<file path="src/rtl/seg7_pkg.sv">
// Shared 7-segment definitions: active-low segment patterns, special codes, capture FSM states.
// Used by both the display encoder and the capture monitor so the two never disagree.
package seg7_pkg;

    typedef logic [6:0] seg_t;  // bit6=g ... bit0=a, active-low

    localparam seg_t SEG_0     = 7'b1000000;
    localparam seg_t SEG_1     = 7'b1111001;
    localparam seg_t SEG_2     = 7'b0100100;
    localparam seg_t SEG_3     = 7'b0110000;
    localparam seg_t SEG_4     = 7'b0011001;
    localparam seg_t SEG_5     = 7'b0010010;
    localparam seg_t SEG_6     = 7'b0000010;
    localparam seg_t SEG_7     = 7'b1111000;
    localparam seg_t SEG_8     = 7'b0000000;
    localparam seg_t SEG_9     = 7'b0010000;
    localparam seg_t SEG_BLANK = 7'b1111111;

    localparam logic [3:0] CODE_BLANK = 4'hF;
    localparam logic [3:0] CODE_ERR   = 4'hE;

    typedef enum logic [1:0] {
        ST_IDLE  = 2'd0,
        ST_TRACK = 2'd1,
        ST_HOLD  = 2'd2
    } cap_state_t;

endpackage

</file>
<file path="src/rtl/seg7_capture_if.sv">
// Display-side bus seen by the capture block: segment/strobe pins in, decoded digits out.
// SEG7_CAP_DP_EN adds the decimal-point pin and its captured per-digit output.
interface seg7_capture_if
    import seg7_pkg::*;
#(
    parameter int NUM_DIGITS = 4
) ();
    seg_t                      seg_n;
    logic [NUM_DIGITS-1:0]     an_n;
    logic [4*NUM_DIGITS-1:0]   digit;
    logic [NUM_DIGITS-1:0]     digit_valid;
    logic [NUM_DIGITS-1:0]     digit_err;
    logic                      update;
`ifdef SEG7_CAP_DP_EN
    logic                      dp_n;
    logic [NUM_DIGITS-1:0]     digit_dp;
`endif

    modport master (
        output seg_n, output an_n,
`ifdef SEG7_CAP_DP_EN
        output dp_n, input digit_dp,
`endif
        input digit, input digit_valid, input digit_err, input update
    );

    modport slave (
        input seg_n, input an_n,
`ifdef SEG7_CAP_DP_EN
        input dp_n, output digit_dp,
`endif
        output digit, output digit_valid, output digit_err, output update
    );
endinterface

</file>
<file path="src/rtl/seg7_pattern_decode.sv">
// Combinational active-low segment pattern -> BCD lookup.
// Blank maps to CODE_BLANK without error; any unlisted pattern maps to CODE_ERR with err set.
module seg7_pattern_decode
    import seg7_pkg::*;
(
    input  seg_t       pat,
    output logic [3:0] code,
    output logic       err
);
    always_comb begin
        code = CODE_ERR;
        err  = 1'b1;
        case (pat)
            SEG_0:     begin code = 4'd0;       err = 1'b0; end
            SEG_1:     begin code = 4'd1;       err = 1'b0; end
            SEG_2:     begin code = 4'd2;       err = 1'b0; end
            SEG_3:     begin code = 4'd3;       err = 1'b0; end
            SEG_4:     begin code = 4'd4;       err = 1'b0; end
            SEG_5:     begin code = 4'd5;       err = 1'b0; end
            SEG_6:     begin code = 4'd6;       err = 1'b0; end
            SEG_7:     begin code = 4'd7;       err = 1'b0; end
            SEG_8:     begin code = 4'd8;       err = 1'b0; end
            SEG_9:     begin code = 4'd9;       err = 1'b0; end
            SEG_BLANK: begin code = CODE_BLANK; err = 1'b0; end
            default:   ;
        endcase
    end
endmodule

</file>
<file path="src/rtl/seg7_capture.sv">
// Multiplexed 7-segment monitor: synchronizes pins, waits for a stable strobe/pattern dwell,
// writes one decoded value per dwell and ages digits out. SEG7_CAP_DP_EN also captures the DP.
module seg7_capture
    import seg7_pkg::*;
#(
    parameter int NUM_DIGITS     = 4,
    parameter int STABLE_CYCLES  = 8,
    parameter int TIMEOUT_CYCLES = 100000
) (
    input  logic          clk,
    input  logic          rst,
    seg7_capture_if.slave bus
);
    localparam int IW = (NUM_DIGITS > 1) ? $clog2(NUM_DIGITS) : 1;
    localparam int TW = $clog2(TIMEOUT_CYCLES);
`ifdef SEG7_CAP_DP_EN
    localparam int PW = 8;
`else
    localparam int PW = 7;
`endif

    logic [PW-1:0]         raw, pat_s1, pat_s2, pat;
    logic [NUM_DIGITS-1:0] an_s1, an_s2;

`ifdef SEG7_CAP_DP_EN
    assign raw = {bus.dp_n, bus.seg_n};
`else
    assign raw = bus.seg_n;
`endif

    always_ff @(posedge clk or posedge rst) begin
        if (rst) begin
            pat_s1 <= '0;
            pat_s2 <= '0;
            an_s1  <= '0;
            an_s2  <= '0;
        end else begin
            pat_s1 <= raw;
            pat_s2 <= pat_s1;
            an_s1  <= bus.an_n;
            an_s2  <= an_s1;
        end
    end

    // A sample counts only when exactly one strobe is active.
    logic [3:0]    nlow;
    logic [IW-1:0] sidx, idx;
    logic          q, same, wr_en;

    always_comb begin
        nlow = '0;
        sidx = '0;
        for (int i = 0; i < NUM_DIGITS; i++) begin
            if (!an_s2[i]) begin
                nlow = nlow + 4'd1;
                sidx = IW'(i);
            end
        end
    end

    assign q = (nlow == 4'd1);

    cap_state_t state;
    logic [7:0] cnt;
    logic       update_q;

    assign same  = (sidx == idx) && (pat_s2 == pat);
    assign wr_en = (state == ST_TRACK) && q && same && (cnt == 8'(STABLE_CYCLES - 1));

    always_ff @(posedge clk or posedge rst) begin
        if (rst) begin
            state    <= ST_IDLE;
            idx      <= '0;
            pat      <= '0;
            cnt      <= '0;
            update_q <= 1'b0;
        end else begin
            update_q <= wr_en;
            case (state)
                ST_IDLE, ST_HOLD: begin
                    if (!q) begin
                        state <= ST_IDLE;
                    end else if (state == ST_IDLE || !same) begin
                        state <= ST_TRACK;
                        idx   <= sidx;
                        pat   <= pat_s2;
                        cnt   <= 8'd1;
                    end
                end
                ST_TRACK: begin
                    if (!q) begin
                        state <= ST_IDLE;
                    end else if (!same) begin
                        idx <= sidx;
                        pat <= pat_s2;
                        cnt <= 8'd1;
                    end else if (cnt == 8'(STABLE_CYCLES - 1)) begin
                        state <= ST_HOLD;
                    end else begin
                        cnt <= cnt + 8'd1;
                    end
                end
                default: state <= ST_IDLE;
            endcase
        end
    end

    logic [3:0] dec_code;
    logic       dec_err;

    seg7_pattern_decode u_dec (
        .pat  (pat[6:0]),
        .code (dec_code),
        .err  (dec_err)
    );

    logic [NUM_DIGITS-1:0][3:0] digit_r;
    logic [NUM_DIGITS-1:0]      valid_r, err_r;
`ifdef SEG7_CAP_DP_EN
    logic [NUM_DIGITS-1:0]      dp_r;
`endif

    for (genvar g = 0; g < NUM_DIGITS; g++) begin : g_digit
        logic [3:0]    d_q;
        logic          e_q, v_q;
        logic [TW-1:0] t_q;
        logic          hit;

        assign hit = wr_en && (idx == IW'(g));

        // A write on the expiry cycle takes priority and restarts the age count.
        always_ff @(posedge clk or posedge rst) begin
            if (rst) begin
                d_q <= '0;
                e_q <= 1'b0;
                v_q <= 1'b0;
                t_q <= '0;
            end else if (hit) begin
                d_q <= dec_code;
                e_q <= dec_err;
                v_q <= 1'b1;
                t_q <= '0;
            end else if (v_q) begin
                if (t_q == TW'(TIMEOUT_CYCLES - 1))
                    v_q <= 1'b0;
                else
                    t_q <= t_q + TW'(1);
            end
        end

`ifdef SEG7_CAP_DP_EN
        logic p_q;
        always_ff @(posedge clk or posedge rst) begin
            if (rst)      p_q <= 1'b0;
            else if (hit) p_q <= ~pat[7];
        end
        assign dp_r[g] = p_q;
`endif

        assign digit_r[g] = d_q;
        assign valid_r[g] = v_q;
        assign err_r[g]   = e_q;
    end

    assign bus.digit       = digit_r;
    assign bus.digit_valid = valid_r;
    assign bus.digit_err   = err_r;
    assign bus.update      = update_q;
`ifdef SEG7_CAP_DP_EN
    assign bus.digit_dp    = dp_r;
`endif

endmodule
</file>
<file path="src/flat_wrapper.sv">
// flat-port wrapper written by rule: the top's interface ports become plain ports
module seg7_capture_flat import seg7_pkg::*;
#(
    parameter int NUM_DIGITS     = 4,
    parameter int STABLE_CYCLES  = 8,
    parameter int TIMEOUT_CYCLES = 100000
)
  (clk, rst, bus_seg_n, bus_an_n, bus_digit, bus_digit_valid, bus_digit_err, bus_update);
  seg7_capture_if #(.NUM_DIGITS(NUM_DIGITS)) bus_i ();
  input  logic clk;
  input  logic rst;
  input wire logic [$bits(bus_i.seg_n)-1:0] bus_seg_n;
  input wire logic [$bits(bus_i.an_n)-1:0] bus_an_n;
  output wire logic [$bits(bus_i.digit)-1:0] bus_digit;
  output wire logic [$bits(bus_i.digit_valid)-1:0] bus_digit_valid;
  output wire logic [$bits(bus_i.digit_err)-1:0] bus_digit_err;
  output wire logic [$bits(bus_i.update)-1:0] bus_update;
  assign bus_i.seg_n = bus_seg_n;
  assign bus_i.an_n = bus_an_n;
  assign bus_digit = bus_i.digit;
  assign bus_digit_valid = bus_i.digit_valid;
  assign bus_digit_err = bus_i.digit_err;
  assign bus_update = bus_i.update;
  seg7_capture #(.NUM_DIGITS(NUM_DIGITS), .STABLE_CYCLES(STABLE_CYCLES), .TIMEOUT_CYCLES(TIMEOUT_CYCLES)) u_core (.clk(clk), .rst(rst), .bus(bus_i));
endmodule
</file>
<file path="config.mk">
export PLATFORM = ihp-sg13g2
export DESIGN_NAME = seg7_capture_flat
export DESIGN_NICKNAME = d
export VERILOG_FILES = /design/src/rtl/seg7_pkg.sv /design/src/rtl/seg7_capture_if.sv /design/src/rtl/seg7_pattern_decode.sv /design/src/rtl/seg7_capture.sv /design/src/flat_wrapper.sv
export SDC_FILE = /design/constraint.sdc
export NUM_CORES = 1
export LEC_CHECK = 0
export ABC_CLOCK_PERIOD_IN_PS = 4140
export BUFFER_PORTS_ARGS = -buffer_cell sg13g2_buf_1
export CORE_MARGIN = 20
export CORE_UTILIZATION = 40
export CTS_CLUSTER_DIAMETER = 40
export DETAILED_ROUTE_END_ITERATION = 8
export SLEW_MARGIN = 20
export SYNTH_ARGS = -nofsm -noshare
export SYNTH_HDL_FRONTEND = slang
export SYNTH_HIERARCHICAL = 1
export SYNTH_SLANG_ARGS = --single-unit
</file>
<file path="constraint.sdc">
create_clock -name clk -period 4.14 [get_ports clk]
set_clock_uncertainty 0.2 [all_clocks]
set_input_delay 0.828 -clock clk [delete_from_list [all_inputs] [get_ports clk]]
set_output_delay 0.828 -clock clk [all_outputs]
set_load 0.1 [all_outputs]
</file>
---- Word level (Yosys, flattened, before mapping) ----
Cells that the tools add are included.
operators by class
  reduce and logical (&&, ||, !) cells .... 27
  equal/unequal tests ..................... 35
  mux-type cells .......................... 55
  add/sub/neg operators ................... 8
operators by type and width
  kind                     number
  $mux W17                 12
  $add A17 B1 Y17 const B  4
  $eq A17 B17 Y1 const B   4
  $pmux W4 S11             1
  $mux W8                  5
  $eq A7 B7 Y1 const B     4
  $mux W7                  4
  $mux W2                  11
  $eq A7 B5 Y1 const B     3
  $pmux W8 S2              1
  $mux W1                  15
  $eq A7 B6 Y1 const B     2
  $ne A2 B1 Y1 const B     7
  $pmux W7 S2              1
  $mux W4                  3
  $ne A3 B3 Y1 const B     4
  $reduce_or A11 Y1        1
  $reduce_and A5 Y1        2
  $reduce_bool A2 Y1       5
  $add A4 B1 Y4 const B    2
  $add A8 B1 Y8 const B    1
  $eq A8 B3 Y1 const B     1
  $logic_and A1 B1 Y1      8
  $pmux W2 S2              2
  other kinds (15)         22
storage, ports and cells
  output and inout port bits .............. 25
  flip-flop bits (word level) ............. 134
  word-level logic and storage cells ...... 150

---- Longest topological paths before layout ----
Gate-level depths: netlist of the first run.
  word-level depth ........................ 14
  depth in mapped cells ................... 8
  gate-level depth less buffers ........... 6

---- Cells and area by module ----
The synthesis of the first run kept the hierarchy.
modules (own cells, without submodules)
  module               cells an instance  sequential area each (sq um)  instances  area each (sq um)
  seg7_capture         566                6564.5                        1          11124.1
  seg7_pattern_decode  49                 0.0                           1          460.8

---- Worst setup path before layout of the first run ----
OpenSTA, ideal clock, no wires.
  kind .................................... reg-to-reg
  from .................................... register u_core.pat[0]
  to ...................................... register u_core.g_digit[0].d_q[3]
  library setup time ...................... 0.126 ns
  stages on the path, launching flop included .. 9
  path buffers ............................ 2
  required time ........................... 3.814 ns
  slack ................................... 2.430 ns
  arrival time ............................ 1.384 ns
  cell sequence ........................... dfrbpq_1 xor2_1 nor4_2 and3_2 nand4_1 buf_4 nor3_2 buf_8 mux2_1
between the ends
  longest elaborated chain between the ends .. 5
  elaborated cells between the ends (all ways) .. 17
  those cells by class .................... eq/ne (11); mux (1); reduce/logical (5)
RTL lines
  what                                                  line                 source
  start, declared                                       seg7_capture.sv:22   logic [PW-1:0] raw, pat_s1, pat_s2, pat;
  start signal, assigned                                seg7_capture.sv:86   pat <= pat_s2;
  start signal, assigned                                seg7_capture.sv:95   pat <= pat_s2;
  branches (longest 5 deep; another with $pmux W4 S11)  -
  end signal, assigned                                  seg7_capture.sv:139  d_q <= dec_code;
  end, declared                                         seg7_capture.sv:124  logic [3:0] d_q;
Several ways; the timed one is not identified.
A chain may end at the register's enable or synchronous reset.

---- Final worst setup path of the first run ----
  from .................................... register u_core.pat[4]
  to ...................................... register u_core.g_digit[2].t_q[6]
between the ends
  longest elaborated chain between the ends .. 7
  elaborated cells between the ends (all ways) .. 9
  those cells by class .................... eq/ne (2); mux (1); reduce/logical (6)
RTL lines
  what                                                                 line                 source
  $eq A7 B7 Y1 (*)                                                     seg7_capture.sv:67   assign same = (sidx == idx) && (pat_s2 == pat);
  $logic_and A1 B1 Y1 (*)                                              seg7_capture.sv:67
  $logic_and A1 B1 Y1 (*) (2 in series)                                seg7_capture.sv:68   assign wr_en = (state == ST_TRACK) && q && same && (cnt == 8'(STABLE_CYCLES - 1));
  $logic_and A1 B1 Y1 (*)                                              seg7_capture.sv:129  assign hit = wr_en && (idx == IW'(g));
  $ne A2 B1 Y1 (no source line) or $reduce_bool A2 Y1 (tied branches)  -
  $reduce_and A2 Y1 (no source line)                                   -
  end signal, assigned                                                 seg7_capture.sv:147  t_q <= t_q + TW'(1);
  end, declared                                                        seg7_capture.sv:126  logic [TW-1:0] t_q;
Mark *: on every way between the ends. The rest lies on a longest branch, timed or not.

==> summary.txt, run 1 <==
Setup path
  – Crit path arrival time: 2.49 ns
  – CP endpoint kind: register
  – CP required: 4.19 ns
  – WS Path Type: reg2reg
  – Max Fanout on Critical Path: 8
  – Worst reg-to-reg setup slack: 1.70 ns
  – Kind of start point of the critical path: register

Floorplanning
  – Placeable core area: 28300 µm²
  – Number of tap instances: 0
  – Num ports: 38
  – FP Rows: 44
  – Chip height: 210 µm
  – X dimension of the die: 210 µm
  – Initial standard-cell utilization of the core: 0.410
  – Die area: 44200 µm²

Synthesis
  – Seq cells post-synth: 134
  – Number of warning messages in the yosys log: 5
  – Synthesized net count: 628
  – Post-synthesis cell type count: 35
  – Avg Inst Size Synth: 18.8 µm²
  – Post-synth design cell area: 11600 µm²
  – Number of instances in the synthesized netlist: 615
  – Proportion of synthesized chip area in sequential cells: 0.567

Drt
  – ANT nets after route: 0
  – Number of DRC violations after detailed routing: 0
  – Drt initial violations: 167
  – Detail-routed net length per standard cell: 24.1 µm
  – Count of vias placed by the detailed router: 4503
  – Routed WL: 17500 µm
  – Ratio of routed vias to standard cells: 6.19
  – First-pass iteration count of the detailed router: 4

CTS
  – Clock root cell: sg13g2_buf_8
  – Clock input transition at the sequential cells of the worst setup and hold paths: 0.03 ns
  – CTS tree: built
  – Setup repair bufs after CTS: 0
  – Number of H-tree levels: 5
  – Worst skew pair latency: 0.37 ns
  – TritonCTS buffer count: 49
  – TritonCTS sink count: 134
  – Clk buf depth: 3

STA
  – Total Neg Setup Slack: 0 ns
  – Hold violation total from the final report: 0
  – Relative slew slack: 0.831
  – Share of the clock period used by the worst path: 0.590
  – Achievable frequency: 410 MHz
  – Post-layout min period: 2.44 ns
  – Setup WS post-layout: 1.70 ns
  – Final number of setup-violating endpoints: 0
  – Fin. max-slew vios: 0
  – Unrepaired setup endpoints after global routing: false
  – Max-fanout violation count: 1
  – Actual slew at the worst max-slew pin: 0.425 ns

Global routing
  – Global-route wire length before repair: 28500 µm
  – Number of global-route vias before repair: 4609
  – Global routing usage summed across all routing layers: 0.0547
  – Pin count of the biggest net entering global routing: 17
  – Overall overflow remaining after global route: 0
  – Antenna violations before repair: 0

Finish
  – Share of final-layout standard cells stronger than drive strength 1: 0.0797
  – Antenna Diode Count: 0
  – Most common library cell in the layout ignoring fill and taps: sg13g2_dfrbpq_1
  – Nets: 737
  – Post-layout util: 0.480
  – Most used cells in the layout excluding fill and tap cells: 134 x sg13g2_dfrbpq_1, 83 x sg13g2_nor2_1, 80 x sg13g2_buf_1
  – Growth of design area from synthesis to finish: 17.1%

Power and ir drop
  – Static leakage: 1.01 µW
  – Power density relative to cell area: 263 nW/µm²
  – Worst vdd rail ir drop: 6350 µV

Run status
  – Outcome: finished, violations left
  – Violations in the final reports: max-fanout violations

Job
  – Max-cap violation count: 0

Placed design
  – Setup WS pre-CTS: 1.71 ns
  – Placer's final routability congestion estimate: 0.505
  – PortBufs: 37
  – Sum of net half-perimeters after detailed placement: 12500 µm

Hold path
  – Type of the most critical hold path: reg2reg
## sequential cells by signal, indices dropped and copies added, names as in the netlist, 7 cells and up
| signal | count |
|---|---|
| u_core/cnt | 8 |
| u_core/pat_s2 | 7 |
| u_core/g_digit.d_q | 16 |
| u_core/g_digit.t_q | 68 |
| u_core/pat | 7 |
| u_core/pat_s1 | 7 |
## routing by layer
layer   wire length [µm]  vias to the layer above  track usage
Metal1                 -                     2413            -
Metal2              9560                     2037        0.136
Metal3              7790                       51       0.0884
Metal4               147                        2            0
Metal5                 8                        -            0
## cell families (layout without fill, tap and decap cells)
logic type	count (synthesis)	count (layout)	synth area share
AO/OA/AOI/OAI	49	49	0.0440
XOR/XNOR	74	74	0.0927
buffers and inverters	61	174	0.0409
flip-flops	134	134	0.567
multiplexers	30	30	0.0470
AND/OR/NAND/NOR	267	267	0.209
## critical path: stages, from the launching register on
cell and delay, ns:
sg13g2_dfrbpq_1 0.24, sg13g2_xor2_1 0.13, sg13g2_nor4_2 0.19, sg13g2_and3_2 0.20, sg13g2_nand4_1 0.36, sg13g2_nor3_2 0.37
sg13g2_buf_1 0.20, sg13g2_buf_1 0.17, sg13g2_buf_1 0.18, sg13g2_nor2_1 0.06
## what timing repair did
action	in CTS	in global routing
hold buffers	11	0
gates resized for setup	0	0
hold endpoints to repair	11	0
## cell usage after synthesis
cell             instances  area (µm²)
sg13g2_o21ai_1          14         127
sg13g2_or4_1             4        58.1
sg13g2_or3_1             2        25.4
sg13g2_nand3_1          27         245
sg13g2_nand4_1          20         218
sg13g2_a221oi_1          1        14.5
sg13g2_nor2_2            1        10.9
sg13g2_nor3_2            3        49.0
sg13g2_and3_2            1        12.7
sg13g2_buf_4             1        14.5
sg13g2_xor2_1           37         537
sg13g2_mux2_1           30         544
sg13g2_or2_2             1        10.9
sg13g2_and3_1            7        88.9
sg13g2_nor2b_1           5        45.4
sg13g2_a21oi_1          18         163
sg13g2_a21oi_2           2        29.0
sg13g2_buf_2             5        45.4
sg13g2_nor2_1           83         602
sg13g2_and2_1           14         127
sg13g2_nand3b_1          4        50.8
sg13g2_nor3_1           16         145
sg13g2_buf_1            23         167
sg13g2_nor4_2            1        21.8
sg13g2_a21o_1           13         165
sg13g2_nand2b_1         13         118
sg13g2_or2_1             5        45.4
sg13g2_nor4_1           20         218
sg13g2_and4_1            5        72.6
sg13g2_buf_8             4        94.3
sg13g2_a22oi_1           1        10.8
sg13g2_xnor2_1          37         537
sg13g2_inv_1            28         152
sg13g2_dfrbpq_1        134        6560
sg13g2_nand2_1          35         254
## where the power goes
group          switching [µW]  internal (µW)  total, µW
Combinational            89.2           58.2        147
Sequential               21.6           1790       1810
Clock                     466           1150       1620
## per-stage QoR
step	total power [µW]	std cells	instance area, µm²	hold slack, ns
2_1_floorplan	1930	615	11600	-0.0164
3_3_place_gp	1960	662	11800	-0.0156
3_5_place_dp	1960	662	11800	-0.0158
4_1_cts	3590	728	13600	0.101
5_1_grt	3670	728	13600	0.115
6_report	3570	728	13600	0.107
## area by class of cell
cell class | instances | area, µm²
clock buffers | 49 | 1500
clock inverters | 6 | 32.7
fillers | 1577 | 14700
inverters | 28 | 152
multi-input cells | 420 | 4550
flip-flops and latches | 134 | 6560
repair buffers | 91 | 760
## worst paths after layout
path,start,endpoint,cells past startpoint
setup / recovery,u_core/pat[4],u_core/g_digit[2].t_q[6],9
hold / removal,u_core/g_digit[3].t_q[16],u_core/g_digit[3].t_q[16],2
setup reg to reg,u_core/pat[4],u_core/g_digit[2].t_q[6],9
hold reg to reg,u_core/g_digit[3].t_q[16],u_core/g_digit[3].t_q[16],2
max in group asynchronous,rst,u_core/g_digit[0].t_q[10],6
min in group asynchronous,rst,u_core/cnt[0],2
(Power assumes the default switching activity.)
==> run 2: changes to the inputs <==
ABC_CLOCK_PERIOD_IN_PS = 2400   (was 4140)
clock period = 2.4 ns   (was 4.14 ns; I/O delays follow)
==> summary.txt, run 2 (same netlist as run 1, synthesis figures left out) <==
Run status
  – Outcome: finished, violations left
  – Violations in the final reports: negative hold slack, max-fanout violations

Power and ir drop
  – Switching power share of the total: 0.161 (-0.000434)
  – Int Power: 5170 µW (+73%)
  – Sequential fraction of design power: 0.506 (about the same)
  – Total net switching power: 994 µW (+72%)
  – Gate power share: 0.042 (about the same)
  – Power after layout: 6160 µW (+73%)
  – Static leakage: 1.00 µW (-0.45%)
  – Clk pwr share: 0.452 (about the same)
  – Worst vdd rail ir drop: 5260 µV (-17%)
  – Power density relative to cell area: 449 nW/µm² (+70%)

Drt
  – First-pass iteration count of the detailed router: 6 (+2)
  – Number of DRC violations after detailed routing: 0 (unchanged)
  – Ratio of routed vias to standard cells: 6.11 (-1.2%)
  – ANT nets after route: 0 (unchanged)
  – Count of vias placed by the detailed router: 4527 (+0.53%)
  – Detail-routed net length per standard cell: 24.4 µm (+1.6%)
  – Drt initial violations: 177 (+6.0%)
  – Routed WL: 18100 µm (+3.4%)

Global routing
  – Metal3 track demand over resource: 0.0843 (-0.00409)
  – Antenna violations before repair: 0 (unchanged)
  – Global routing's busiest layer: Metal2
  – Global routing usage summed across all routing layers: 0.0567 (+0.00205)
  – Pin count of the biggest net entering global routing: 17 (unchanged)
  – Metal2 routing resource usage after global routing: 0.150 (+0.0147)
  – Overall overflow remaining after global route: 0 (unchanged)
  – Number of global-route vias before repair: 4702 (+2.0%)
  – Global-route wire length before repair: 29600 µm (+3.8%)
  – Global routing usage on Metal4: 0 (unchanged)

Floorplanning
  – Chip height: 210 µm (unchanged)
  – Number of tap instances: 0 (unchanged)
  – Num ports: 38 (unchanged)
  – Die area: 44200 µm² (unchanged)
  – X dimension of the die: 210 µm (unchanged)
  – FP Rows: 44 (unchanged)
  – Placeable core area: 28300 µm² (unchanged)
  – Initial standard-cell utilization of the core: 0.410 (unchanged)

Setup path
  – Biggest cell delay along the critical path: 0.36 ns (about the same)
  – CP endpoint kind: register
  – Terminus of the critical flop-to-flop path: u_core/g_digit[1].t_q[0]
  – Slowest cell on crit path: sg13g2_nand4_1
  – Crit path arrival time: 2.25 ns (-0.24 ns)
  – Reg2Reg Launch Point: u_core/pat[4]
  – Launching instance or port of the critical path: u_core/pat[4]
  – Most used cell along the critical path: sg13g2_buf_1
  – Kind of start point of the critical path: register
  – WS Path Type: reg2reg
  – Critical path endpoint: u_core/g_digit[1].t_q[0]
  – FF-to-FF path depth: 8 (-1)
  – Worst reg-to-reg setup slack: 0.19 ns (-1.50 ns)
  – Cells traversed along the worst timing path: xor2_1, nor4_2, and3_2, nand4_1, nor3_2, buf_1, buf_1, nor2_1
  – CP required: 2.44 ns (-1.75 ns)
  – Max Fanout on Critical Path: 8 (unchanged)

Job
  – Max-cap violation count: 0 (unchanged)

CTS
  – Setup repair bufs after CTS: 0 (unchanged)
  – CTS tree: built
  – Clk buf depth: 3 (unchanged)
  – Quantity of gates resized following cts: 0 (unchanged)
  – Number of H-tree levels: 5 (unchanged)
  – TritonCTS sink count: 134 (unchanged)
  – Clock root cell: sg13g2_buf_8
  – Clock input transition at the sequential cells of the worst setup and hold paths: 0.03 ns (about the same)
  – TritonCTS buffer count: 49 (unchanged)
  – Worst skew pair latency: 0.37 ns (about the same)

Finish
  – Registers with the highest flip-flop counts: u_core/g_digit.t_q x68, u_core/g_digit.d_q x16, u_core/cnt x8
  – Number of flip-flops under the largest register name: 68 (unchanged)
  – Antenna Diode Count: 0 (unchanged)
  – Most flops, register: u_core/g_digit.t_q
  – Share of final-layout standard cells stronger than drive strength 1: 0.0810 (+0.00130)
  – Filler Cells Inserted: 1554 (-1.5%)
  – Post-route cell area: 13700 µm² (+1.3%)
  – Growth of design area from synthesis to finish: 18.6%
  – Most common library cell in the layout ignoring fill and taps: sg13g2_dfrbpq_1
  – Nets: 750 (+1.8%)
  – Sequential cell area: 6560 µm² (unchanged)
  – Area of the multi-input gates: 4550 µm² (unchanged)
  – Most used cells in the layout excluding fill and tap cells: 134 x sg13g2_dfrbpq_1, 83 x sg13g2_buf_1, 83 x sg13g2_nor2_1

STA
  – Relative slew slack: 0.825 (-0.00542)
  – Fin. max-slew vios: 0 (unchanged)
  – Achievable frequency: 453 MHz (+11%)
  – Share of the clock period used by the worst path: 0.919 (+0.329)
  – Smallest hold slack: -0.00130 ns (-0.108 ns)
  – Total Neg Setup Slack: 0 ns (unchanged)
  – Final number of setup-violating endpoints: 0 (unchanged)
  – Unrepaired setup endpoints after global routing: false
  – Setup WS post-layout: 0.194 ns (-1.50 ns)
  – Post-layout min period: 2.21 ns (-0.236 ns)
  – Actual slew at the worst max-slew pin: 0.438 ns (+0.0136 ns)
  – Max-fanout violation count: 1 (unchanged)
  – Hold violation total from the final report: 1 (+1)

Placed design
  – PortBufs: 37 (unchanged)
  – Setup WS pre-CTS: 0.206 ns (-1.50 ns)
  – Sum of net half-perimeters after detailed placement: 13300 µm (+6.3%)
  – Placer's final routability congestion estimate: 0.508 (+0.69%)
  – DP Area: 11900 µm² (+0.28%)

Hold path
  – Type of the most critical hold path: reg2reg
## run 2: what timing repair did
| item | CTS | global route |
|---|---|---|
| endpoints found under the setup margin | 0 | 0 |
| hold buffers | 20 | 0 |
| endpoints found under the hold margin | 20 | 0 |
## run 2: worst min path at each step
stage	startpoint	to	slack, ns	cells past startpoint
floorplan	u_core/an_s1[0]	u_core/an_s2[0]	-0.02	0
finish	u_core/pat_s1[0]	u_core/pat_s2[0]	-0.001	0
global placement	u_core/an_s1[0]	u_core/an_s2[0]	-0.02	0
global route	u_core/pat_s1[4]	u_core/pat_s2[4]	0.004	0
CTS	u_core/pat_s1[0]	u_core/pat_s2[0]	0.002	0
detailed placement	u_core/pat_s1[6]	u_core/pat_s2[6]	-0.02	0
## run 2: power by group through the flow
| stage | Clock (µW) | Sequential, µW | Combinational (µW) |
|---|---|---|---|
| floorplan | 0 | 3150 | 171 |
| global placement | 0 | 3140 | 231 |
| detailed placement | 0 | 3140 | 236 |
| CTS | 2810 | 3120 | 259 |
| global route | 2920 | 3120 | 287 |
| finish | 2780 | 3120 | 260 |
## run 2: layer usage
metal	vias to the layer above	wire (µm)	part of all wire
Metal1	2442	-	-
Metal2	2004	10300	0.57
Metal3	81	7480	0.41
Metal4	0	359	0.020
Metal5	-	0	0
## run 2: area by class of cell
cell class | count | area share
flip-flops and latches | 134 | 0.478
multi-input cells | 420 | 0.331
clock buffers | 49 | 0.109
repair buffers | 104 | 0.0683
inverters | 28 | 0.0112
clock inverters | 6 | 0.00238
## run 2: critical path, delay by kind of cell, from the launching register on
kind / cells / cell delay, ns
flops: 1 / 0.26
buf+inv: 2 / 0.37
simple gates: 5 / 1.13
xor+xnor: 1 / 0.11
## run 2: metrics by stage
stage,util,instances
after floorplan,-,615
after global placement,0.420,666
after detailed placement,0.420,666
after CTS,0.486,741
after global routing,0.486,741
final,0.486,741
